**src/rtl/readout_sequencer.sv**
```systemverilog
// Reads nwords buffer words over the async read port and streams them MSB byte first
// on a valid/ready byte interface. Optional header (0xA5, nwords hi, nwords lo): READOUT_SEQUENCER_HEADER_EN.
module readout_sequencer #(
  parameter int DATBITS = 24,
  parameter int ADDBITS = 8
) (
  input  logic               clk,
  input  logic               rst,
  input  logic               start,
  input  logic [ADDBITS:0]   nwords,
  output logic               rd,
  output logic [ADDBITS-1:0] raddr,
  input  logic [DATBITS-1:0] rdata,
  output logic [7:0]         tx_data,
  output logic               tx_valid,
  input  logic               tx_ready,
  output logic               busy,
  output logic               done
);

  localparam int BYTES = DATBITS / 8;
  localparam logic [1:0] LAST_BYTE = 2'(BYTES - 1);

`ifdef READOUT_SEQUENCER_HEADER_EN
  typedef enum logic [2:0] {S_IDLE, S_HDR, S_LOAD, S_SEND, S_FIN} state_t;
`else
  typedef enum logic [2:0] {S_IDLE, S_LOAD, S_SEND, S_FIN} state_t;
`endif

  state_t             r_state, w_state_next;
  logic [DATBITS-1:0] r_shift, w_shift_next;
  logic [1:0]         r_idx, w_idx_next;
  logic [ADDBITS:0]   r_remaining, w_remaining_next;
  logic [ADDBITS-1:0] r_raddr, w_raddr_next;
  logic [7:0]         r_tx_data, w_tx_data_next;
  logic               r_rd, r_tx_valid, r_busy, r_done;
  logic               w_xfer;

`ifdef READOUT_SEQUENCER_HEADER_EN
  logic [15:0] w_nw16;
  assign w_nw16 = 16'(r_remaining);
`endif

  assign w_xfer = r_tx_valid & tx_ready;

  always_comb begin
    w_state_next     = r_state;
    w_shift_next     = r_shift;
    w_idx_next       = r_idx;
    w_remaining_next = r_remaining;
    w_raddr_next     = r_raddr;
    w_tx_data_next   = r_tx_data;
    case (r_state)
      S_IDLE: begin
        if (start) begin
          w_remaining_next = nwords;
          w_raddr_next     = '0;
`ifdef READOUT_SEQUENCER_HEADER_EN
          w_idx_next     = 2'd0;
          w_tx_data_next = 8'hA5;
          w_state_next   = S_HDR;
`else
          w_state_next = (nwords == '0) ? S_FIN : S_LOAD;
`endif
        end
      end
`ifdef READOUT_SEQUENCER_HEADER_EN
      S_HDR: begin
        if (w_xfer) begin
          if (r_idx == 2'd2) begin
            w_state_next = (r_remaining == '0) ? S_FIN : S_LOAD;
          end else begin
            w_idx_next     = r_idx + 2'd1;
            w_tx_data_next = (r_idx == 2'd0) ? w_nw16[15:8] : w_nw16[7:0];
          end
        end
      end
`endif
      S_LOAD: begin
        w_shift_next   = rdata;
        w_idx_next     = 2'd0;
        w_tx_data_next = rdata[DATBITS-1 -: 8];
        w_state_next   = S_SEND;
      end
      S_SEND: begin
        if (w_xfer) begin
          if (r_idx == LAST_BYTE) begin
            w_remaining_next = r_remaining - (ADDBITS+1)'(1);
            // raddr may roll to 0 after the last word; it is not read again
            w_raddr_next     = r_raddr + ADDBITS'(1);
            w_state_next     = (r_remaining == (ADDBITS+1)'(1)) ? S_FIN : S_LOAD;
          end else begin
            w_idx_next     = r_idx + 2'd1;
            w_shift_next   = r_shift << 8;
            w_tx_data_next = w_shift_next[DATBITS-1 -: 8];
          end
        end
      end
      S_FIN:   w_state_next = S_IDLE;
      default: w_state_next = S_IDLE;
    endcase
  end

  // Outputs are registered copies of what the next state implies.
  always_ff @(posedge clk) begin
    if (rst) begin
      r_state     <= S_IDLE;
      r_shift     <= '0;
      r_idx       <= '0;
      r_remaining <= '0;
      r_raddr     <= '0;
      r_tx_data   <= '0;
      r_rd        <= 1'b0;
      r_tx_valid  <= 1'b0;
      r_busy      <= 1'b0;
      r_done      <= 1'b0;
    end else begin
      r_state     <= w_state_next;
      r_shift     <= w_shift_next;
      r_idx       <= w_idx_next;
      r_remaining <= w_remaining_next;
      r_raddr     <= w_raddr_next;
      r_tx_data   <= w_tx_data_next;
      r_rd        <= (w_state_next == S_LOAD);
`ifdef READOUT_SEQUENCER_HEADER_EN
      r_tx_valid  <= (w_state_next == S_SEND) || (w_state_next == S_HDR);
`else
      r_tx_valid  <= (w_state_next == S_SEND);
`endif
      r_busy      <= (w_state_next != S_IDLE);
      r_done      <= (w_state_next == S_FIN);
    end
  end

  assign rd       = r_rd;
  assign raddr    = r_raddr;
  assign tx_data  = r_tx_data;
  assign tx_valid = r_tx_valid;
  assign busy     = r_busy;
  assign done     = r_done;

endmodule

```
**config.mk**
```make
export PLATFORM = asap7
export DESIGN_NAME = readout_sequencer
export DESIGN_NICKNAME = d
export VERILOG_FILES = /design/src/rtl/readout_sequencer.sv
export SDC_FILE = /design/constraint.sdc
export NUM_CORES = 1
export LEC_CHECK = 0
export BUFFER_PORTS_ARGS = -buffer_cell BUFx3_ASAP7_75t_R
export CAP_MARGIN = 40
export CORE_MARGIN = 2
export CORE_UTILIZATION = 30
export CORNER = BC
export CTS_CLUSTER_DIAMETER = 25
export DETAILED_ROUTE_END_ITERATION = 8
export GPL_ROUTABILITY_DRIVEN = 1
export MAX_ROUTING_LAYER = M5
export PLACE_DENSITY_LB_ADDON = 0.12
export SYNTH_ARGS = -nofsm -noshare
export SYNTH_HDL_FRONTEND = slang
export SYNTH_SLANG_ARGS = --single-unit
```
**constraint.sdc**
```tcl
# times in ps, capacitances in fF
create_clock -name clk -period 201 [get_ports clk]
set_clock_uncertainty 5 [all_clocks]
set_input_delay 30.15 -clock clk [delete_from_list [all_inputs] [get_ports clk]]
set_output_delay 30.15 -clock clk [all_outputs]
set_load 2 [all_outputs]
```
==> metrics.yaml, run 1 <==
outcome: "finished, final reports clean"
p_leak_nw: 26.8
yosysUniqueCellTypes: 34
powerDensity_mw_per_mm2: 17700
crit_path_max_fanout: 14
grt_use_m4: 0.0202
tightest_slew_ps: 72.5
viasPerCell: 6.33
slew-limit-headroom: 0.773
final_max_slew_viol_count: 0
ys_ff_latch: 49
preCtsSetupSlack_ps: 8.66
multi_input_area_um2: 18.9
rows: 40
hold_buffers: 1
drc: 0
slowest_stage: "DFFHQNx1"
grt_max_degree: 22
grt_use_m2: 0.105
cts_inserted_buffers: 5
synth_cells: 272
h-tree-depth: 2
regArea_um2: 14.3
grt_pass1_vias: 2512
syn_nets: 309
pwr-share-comb: 0.217
period_minus_slack_ps: 190
critPathCaptureType: "flop"
die_height_um: 15.0
synthToLayoutAreaGrowth_pct: 22.0
tns_ps: 0
ant_nets: 0
fillCellCount: 631
dp_hpwl_um: 629
drv_cap: 0
clock_latency_ps: 45
place.gp.congestion: 0.567
rsz0062_at_grt: "false"
timing_hold_violations_final: 0
cp_slowest_stage_delay_ps: 51
grt_util_m3: 0.0737
antennaDiodeCount: 0
cts_max_path_buffers: 2
period_share: 0.944
path_delay_family: "compound AO/OA/AOI/OAI gates"
clockRootBuffer: "BUFx4"
ys_warn_count: 1
placed_area_um2: 43.5
vias: 2615
drtIter0Drc: 49
io_buffers: 56
yosysTopAreaCellShare: 0.393
start_util: 0.308
synth_top_flop_cell: "DFFHQNx1"
syn_area_um2: 36.3
first_pass_iters: 3
grt_usage: 0.0578
p_clk_frac: 0.258
clk_pin_slew_ps: 24
cts.repair.resized: 0
yosysSeqAreaShare: 0.393
drt_wl_total_um: 835
final_design_area_no_fill_um2: 44.3
cp_data_required_time_ps: 236
grt.busiest_layer: "M2"
sw_frac_of_total: 0.281
seqPwrFrac: 0.526
finalSetupViolations: 0
intPower_w: 0.000563
num_io_pins: 57
clock-sinks: 49
power.net_switching_w: 0.000220
die_x_um: 15.0
wl_per_cell_um: 2.02
criticalPathCategory: "flop to flop"
final_layout_size_suffix_gt1_frac: 0.411
nNetsFinal: 369
fmax_mhz: 5270
core_area_um2: 118
grt_pass1_wl_um: 1300
postCtsSetupBuffers: 0
path_buf_inv: 2
syn_area_per_cell_um2: 0.134
overflow: 0
async_flop_share: 0
cp.arrival_ps: 225
setup_ws_ps: 11.2
start_kind: "flop"
synth.top_cells.by_area: "DFFHQNx1 39%, AOI211x1 8.7%, OA211x2 5.5%, AND2x2 5.3%, AO32x1 4.8%"
hp-class: "input pin to flop"
ir_drop_mv: 5.86
crit_chain: "INVx4, OA211x2, AOI21x1, BUFx3, AOI211x1"
dieArea_um2: 225
synth_largest_area_cell: "DFFHQNx1"
cts_tree: "built"
-- placed cells by master (no fill, tap or decap), types with 2 or more instances in the layout --
cell      instances
INVx1            34
BUFx6f            4
AO31x2            2
OAI21x1           3
AOI22x1           2
NOR2x1            4
AOI211x1         18
AOI21x1           7
INVx4             2
OA211x2          17
AO32x1           15
AND5x1            2
NAND2x1          19
AO21x1           10
AND4x1            3
BUFx4             5
AND3x1           11
AND2x2           22
BUFx2             2
OR4x1             6
DFFHQNx1         49
OA21x2            7
BUFx3            65
NOR3x1            3
AND2x4            2
OR3x1             9
-- layer usage --
metal | up-vias | share of wire | wire, µm
M2 | 1365 | 0.43 | 358
M1 | 1088 | - | -
M4 | 40 | 0.080 | 67
M7 | - | 0 | 0
M3 | 122 | 0.42 | 349
M6 | 0 | 0 | 0
M5 | 0 | 0.072 | 60
-- final cells by class --
cell class                      count  share of cell area
Clock inverter                      1             0.00165
Multi-Input combinational cell    169               0.425
Clock buffer                        7              0.0158
Tap cell                           80              0.0526
Timing Repair Buffer               70               0.143
Sequential cell                    49               0.322
Inverter                           37              0.0388
-- power by group through the flow --
stage	sequential, W	combinational [W]	clock [W]
2_1_floorplan	0.000425	0.000119	0
5_1_grt	0.000413	0.000179	0.000218
6_report	0.000411	0.000170	0.000202
3_5_place_dp	0.000426	0.000171	0
3_3_place_gp	0.000426	0.000171	0
4_1_cts	0.000412	0.000172	0.000210
-- metrics by stage --
stage	hold slack (ps)	util	cells	total power [W]
4_1_cts	6.07	0.376	413	0.000793
6_report	6.24	0.376	413	0.000783
5_1_grt	5.55	0.376	413	0.000809
3_3_place_gp	34.2	0.369	404	0.000597
3_5_place_dp	34.3	0.369	404	0.000597
2_1_floorplan	28.3	-	272	0.000544
-- kinds of logic (layout without fill, tap and decap cells) --
logic type | after synthesis | after routing | synth area share
flip-flops | 49 | 49 | 0.393
buffers and inverters | 54 | 115 | 0.0879
AND/OR/NAND/NOR | 84 | 84 | 0.218
AO/OA/AOI/OAI | 84 | 84 | 0.297
XOR/XNOR | 1 | 1 | 0.00441
-- worst register-to-register path, delay by kind of cell (launching register included) --
| family | cells | stage delay [ps] |
|---|---|---|
| flops | 1 | 51 |
| buf+inv | 2 | 43 |
| compound gates | 3 | 86 |
-- flip-flops by register name (all words and copies together) (netlist names) --
register,count
r_idx,2
r_remaining,9
tx_data,8
raddr,8
tx_valid,1
r_shift,16
rd,1
done,1
r_state,2
busy,1
-- Yosys cell counts, types with 9 or more instances --
cell type and count:
AND3x1 11, BUFx2 11, INVx1 34, AO21x1 10
AO32x1 15, OA211x2 17, OR3x1 9, DFFHQNx1 49
NAND2x1 19, AOI211x1 18, AND2x2 22
-- path summary, 6_finish.rpt --
kind / endpoint / start / slack [ps] / depth (start not counted)
max: tx_data[3] / tx_valid / 11 / 5
min: r_remaining[3] / nwords[3] / 6 / 4
min reg2reg: r_shift[12] / r_shift[12] / 35 / 1
max reg2reg: tx_data[3] / tx_valid / 11 / 5
Power figures use the tool's default switching activity.
==> run 2: changes to the inputs <==
- CELL_PAD_IN_SITES_DETAIL_PLACEMENT: not set -> 2
- CELL_PAD_IN_SITES_GLOBAL_PLACEMENT: not set -> 2
==> metrics.yaml, run 2 (same netlist as run 1, synthesis figures left out) <==
intPower_w: 0.000626  # was 0.000563 W
vias: 2652  # was 2,615
power.net_switching_w: 0.000231  # was 0.000220 W
ir_drop_mv: 7.31  # was 5.86 mV
slowest_stage: "DFFHQNx1"  # unchanged
tightest_slew_ps: 73.6  # was 72.5 ps
outcome: "finished, final reports clean"  # unchanged
clk_pin_slew_ps: 24  # about the same
synthToLayoutAreaGrowth_pct: 24.0  # was 22.0%
crit_path_max_fanout: 16  # was 14
drtIter0Drc: 30  # was 49
tns_ps: 0  # unchanged
sw_frac_of_total: 0.269  # was 0.281
p_clk_frac: 0.316  # was 0.258
seqPwrFrac: 0.479  # was 0.526
num_io_pins: 57  # unchanged
dp_hpwl_um: 697  # was 629 µm
place.gp.congestion: 0.556  # was 0.567
hold_buffers: 1  # unchanged
cts_inserted_buffers: 5  # unchanged
antennaDiodeCount: 0  # unchanged
nNetsFinal: 374  # was 369
layout_commonest_cell: "BUFx3"  # unchanged
final_max_slew_viol_count: 0  # unchanged
p_leak_nw: 27.5  # was 26.8 nW
grt_usage: 0.0629  # was 0.0578
clockRootBuffer: "BUFx4"  # unchanged
placed_area_um2: 43.8  # was 43.5 µm²
drv_cap: 0  # unchanged
dieArea_um2: 225  # unchanged
overflow: 0  # unchanged
clock_latency_ps: 46  # was 45 ps
ant_nets: 0  # unchanged
fmax_mhz: 5280  # was 5270 MHz
drc: 0  # unchanged
postCtsSetupBuffers: 0  # unchanged
rsz0062_at_grt: "false"  # unchanged
cts.repair.resized: 0  # unchanged
io_buffers: 56  # unchanged
grt_pass1_vias: 2718  # was 2,512
h-tree-depth: 2  # unchanged
hp-class: "input pin to flop"  # unchanged
clock-sinks: 49  # unchanged
reg2reg_setup_slack_ps: 12  # was 11 ps
setup_ws_ps: 11.7  # was 11.2 ps
powerDensity_mw_per_mm2: 19000  # was 17,700 mW/mm²
cts_max_path_buffers: 2  # unchanged
crit_chain: "BUFx3, AND2x2, AO21x2, OA211x2, AOI211x1"  # was INVx4, OA211x2, AOI21x1, BUFx3, AOI211x1
worstReg2RegEnd: "tx_data[4]"  # was tx_data[3]
cp.arrival_ps: 217  # was 225 ps
largest_register_ffs: 16  # unchanged
period_minus_slack_ps: 189  # was 190 ps
slew-limit-headroom: 0.770  # was 0.773
final_layout_size_suffix_gt1_frac: 0.420  # was 0.411
preCtsSetupSlack_ps: 15.4  # was 8.66 ps
timing_hold_violations_final: 0  # unchanged
die_x_um: 15.0  # unchanged
final_design_area_no_fill_um2: 45.1  # was 44.3 µm²
hold_start: "nwords[5]"  # was nwords[3]
cp_slowest_stage_delay_ps: 52  # was 51 ps
finalSetupViolations: 0  # unchanged
core_area_um2: 118  # unchanged
rows: 40  # unchanged
viasPerCell: 6.34  # was 6.33
grt_max_degree: 36  # was 22
criticalPathCategory: "flop to flop"  # unchanged
top_regs: "r_shift: 16 flops, r_remaining: 9 flops"  # unchanged
finalPower_w: 0.000857  # was 0.000783 W
cp_data_required_time_ps: 228  # was 236 ps
hold_slack_ps: 4.22  # was 6.24 ps
critPathCaptureType: "flop"  # unchanged
hold_end: "r_remaining[5]"  # was r_remaining[3]
reg2reg_from: "r_state[1]"  # was tx_valid
regMostFlops: "r_shift"  # unchanged
final_cell_mix: "71 x BUFx3, 49 x DFFHQNx1, 34 x INVx1"  # was 65 x BUFx3, 49 x DFFHQNx1, 34 x INVx1
grt_pass1_wl_um: 1410  # was 1300 µm
first_pass_iters: 3  # unchanged
drt_wl_total_um: 897  # was 835 µm
cts_tree: "built"  # unchanged
wl_per_cell_um: 2.15  # was 2.02 µm
start_util: 0.308  # unchanged
reg2reg_depth: 5  # unchanged
die_height_um: 15.0  # unchanged
pwr-share-comb: 0.206  # was 0.217
period_share: 0.942  # was 0.944
start_kind: "flop"  # unchanged
whs_path_depth: 3  # was 4
## run 2: power groups by stage
stage	registers (W)	logic [W]	clock network, W
floorplan	0.000425	0.000119	0
global placement	0.000425	0.000178	0
detailed placement	0.000425	0.000178	0
CTS	0.000410	0.000179	0.000276
global route	0.000412	0.000186	0.000286
finish	0.000410	0.000176	0.000270
## run 2: through the flow
step,util,instances
global route,0.382,418
CTS,0.382,418
floorplan,-,272
global placement,0.372,409
detailed placement,0.372,409
finish,0.382,418
## run 2: cell type report
class | instances | area (µm²)
Sequential cell | 49 | 14.3
Tap cell | 80 | 2.33
Clock inverter | 1 | 0.0729
Fill cell | 732 | 72.8
Clock buffer | 7 | 1.06
Timing Repair Buffer | 75 | 6.72
Inverter | 37 | 1.72
Multi-Input combinational cell | 169 | 18.9
## run 2: worst max-delay path, delay by kind of cell (launching register included)
| family | cells | cell delay, ps |
|---|---|---|
| AO/OA/AOI/OAI | 3 | 74 |
| flip-flops | 1 | 52 |
| buffers and inverters | 1 | 24 |
| AND/OR/NAND/NOR | 1 | 18 |
## run 2: worst max path at each step
stage | start | end | slack (ps) | cells past startpoint
3_3_place_gp | r_state[1] | tx_data[1] | 17 | 5
6_report | r_state[1] | tx_data[4] | 12 | 5
4_1_cts | r_state[1] | r_shift[10] | 11 | 5
3_5_place_dp | r_idx[1] | raddr[2] | 15 | 6
2_1_floorplan | tx_valid | raddr[6] | 19 | 7
5_1_grt | r_state[1] | tx_data[2] | 5 | 5
## run 2: routing by layer
metal	track usage	routed length (µm)	up-vias	share of wire
M3	0.0954	426	92	0.47
M7	-	0	-	0
M2	0.102	368	1426	0.41
M5	0.0194	47	0	0.052
M1	-	-	1098	-
M4	0.0195	55	36	0.061
M6	-	0	0	0
==> run 3: changes to the inputs <==
- CORE_MARGIN: 2 -> not set
==> metrics.yaml, run 3 (same netlist as run 1, synthesis figures left out) <==
final_cell_mix: "72 x BUFx3, 49 x DFFHQNx1, 34 x INVx1"  # was 71 x BUFx3, 49 x DFFHQNx1, 34 x INVx1
placed_area_um2: 43.6  # was 43.8 µm²
slew-limit-headroom: 0.827  # was 0.770
finalSetupViolations: 0  # unchanged
preCtsSetupSlack_ps: 17.1  # was 15.4 ps
final_design_area_no_fill_um2: 44.7  # was 45.1 µm²
outcome: "finished, final reports clean"  # unchanged
timing_hold_violations_final: 0  # unchanged
nNetsFinal: 374  # unchanged
cp.arrival_ps: 215  # was 217 ps
cp_data_required_time_ps: 228  # about the same
drtIter0Drc: 78  # was 30
start_kind: "flop"  # unchanged
die_x_um: 13.0  # was 15.0 µm
drt_wl_total_um: 818  # was 897 µm
final_max_slew_viol_count: 0  # unchanged
grt_max_degree: 24  # was 36
first_pass_iters: 2  # was 3
cts_inserted_buffers: 5  # unchanged
vias: 2644  # was 2,652
cts.repair.resized: 0  # unchanged
hold_slack_ps: 6.91  # was 4.22 ps
pwr-share-comb: 0.214  # was 0.206
regMostFlops: "r_shift"  # unchanged
grt_usage: 0.0801  # was 0.0629
multi_input_area_um2: 18.9  # unchanged
slowest_stage: "DFFHQNx1"  # unchanged
start_util: 0.307  # was 0.308
cts_tree: "built"  # unchanged
period_minus_slack_ps: 188  # was 189 ps
viasPerCell: 6.33  # was 6.34
intPower_w: 0.000582  # was 0.000626 W
p_leak_nw: 27.1  # was 27.5 nW
die_height_um: 13.0  # was 15.0 µm
num_io_pins: 57  # unchanged
ir_drop_mv: 6.18  # was 7.31 mV
power.net_switching_w: 0.000226  # was 0.000231 W
tns_ps: 0  # unchanged
powerDensity_mw_per_mm2: 18100  # was 19,000 mW/mm²
crit_path_max_fanout: 16  # unchanged
drc: 0  # unchanged
clockRootBuffer: "BUFx4"  # unchanged
crit_chain: "BUFx3, AND2x2, AO21x2, OA211x2, AOI211x1"  # unchanged
rows: 40  # unchanged
criticalPathCategory: "flop to flop"  # unchanged
critPathCaptureType: "flop"  # unchanged
antennaDiodeCount: 0  # unchanged
fillCellCount: 701  # was 732
final_layout_size_suffix_gt1_frac: 0.420  # unchanged
core_area_um2: 118  # about the same
cts_max_path_buffers: 2  # unchanged
h-tree-depth: 2  # unchanged
p_clk_frac: 0.278  # was 0.316
dp_hpwl_um: 615  # was 697 µm
grt_pass1_wl_um: 1330  # was 1410 µm
period_share: 0.934  # was 0.942
clock-sinks: 49  # unchanged
layout_commonest_cell: "BUFx3"  # unchanged
fin_util: 0.377  # was 0.382
clock_latency_ps: 44  # was 46 ps
top_regs: "r_shift: 16 flops, r_remaining: 9 flops"  # unchanged
sw_frac_of_total: 0.280  # was 0.269
wl_per_cell_um: 1.96  # was 2.15 µm
drv_cap: 0  # unchanged
fmax_mhz: 5330  # was 5280 MHz
regArea_um2: 14.3  # unchanged
dieArea_um2: 169  # was 225 µm²
largest_register_ffs: 16  # unchanged
overflow: 0  # unchanged
setup_ws_ps: 13.3  # was 11.7 ps
synthToLayoutAreaGrowth_pct: 23.0  # was 24.0%
rsz0062_at_grt: "false"  # unchanged
cp_slowest_stage_delay_ps: 49  # was 52 ps
ant_nets: 0  # unchanged
io_buffers: 56  # unchanged
hp-class: "input pin to flop"  # unchanged
seqPwrFrac: 0.508  # was 0.479
place.gp.congestion: 0.516  # was 0.556
tightest_slew_ps: 55.3  # was 73.6 ps
grt_pass1_vias: 2732  # was 2,718
clk_pin_slew_ps: 21  # was 24 ps
## run 3: changes by cell type in the layout (fill, tap and decap cells not counted)
cell    delta
BUFx4f     -1
BUFx24     -1
BUFx2      +1
INVx3      +1
BUFx6f     -2
BUFx12     +1
BUFx3      +1
## run 3: stage by stage
step,total power [W],instances
after floorplan,0.000544,272
after CTS,0.000819,418
after global routing,0.000835,418
final,0.000809,418
after detailed placement,0.000600,408
after global placement,0.000599,408
## run 3: worst max-delay path, delay by kind of cell, from the launching register on
kind	cells	cell delay, ps
compound gates	3	74
buf+inv	1	25
flops	1	49
simple gates	1	20
## run 3: final timing paths
| path | cells after the start | end | slack (ps) | start |
|---|---|---|---|---|
| worst min register to register | 1 | raddr[4] | 34 | raddr[4] |
| worst max register to register | 5 | r_shift[14] | 13 | r_state[1] |
| worst max-delay path | 5 | r_shift[14] | 13 | r_state[1] |
| worst min-delay path | 3 | r_shift[1] | 7 | rdata[1] |
## run 3: power groups by stage
| stage | Clock (W) | Combinational (W) | Sequential [W] |
|---|---|---|---|
| 2_1_floorplan | 0 | 0.000119 | 0.000425 |
| 3_3_place_gp | 0 | 0.000174 | 0.000425 |
| 3_5_place_dp | 0 | 0.000174 | 0.000425 |
| 4_1_cts | 0.000232 | 0.000176 | 0.000411 |
| 5_1_grt | 0.000240 | 0.000184 | 0.000412 |
| 6_report | 0.000225 | 0.000173 | 0.000411 |
## run 3: area by class of cell
class | instances | share of cell area
clock buffer | 6 | 0.0166
clock inverter | 2 | 0.00326
inverter | 37 | 0.0385
multi-input combinational | 169 | 0.422
sequential | 49 | 0.320
tap | 80 | 0.0522
timing repair buffer | 75 | 0.148
## run 3: routing by layer
layer / GRT usage / vias to the layer above / wire length, µm
M4: 0.0189 / 33 / 42
M3: 0.119 / 83 / 382
M2: 0.144 / 1430 / 363
M5: 0.0180 / 0 / 28
M7: - / - / 0
M1: - / 1098 / -
M6: - / 0 / 0
## run 3: what timing repair did
action,CTS,global route
endpoints found under the setup margin,0,0
setup buffers,0,0
endpoints found under the hold margin,8,0
hold buffers,2,0
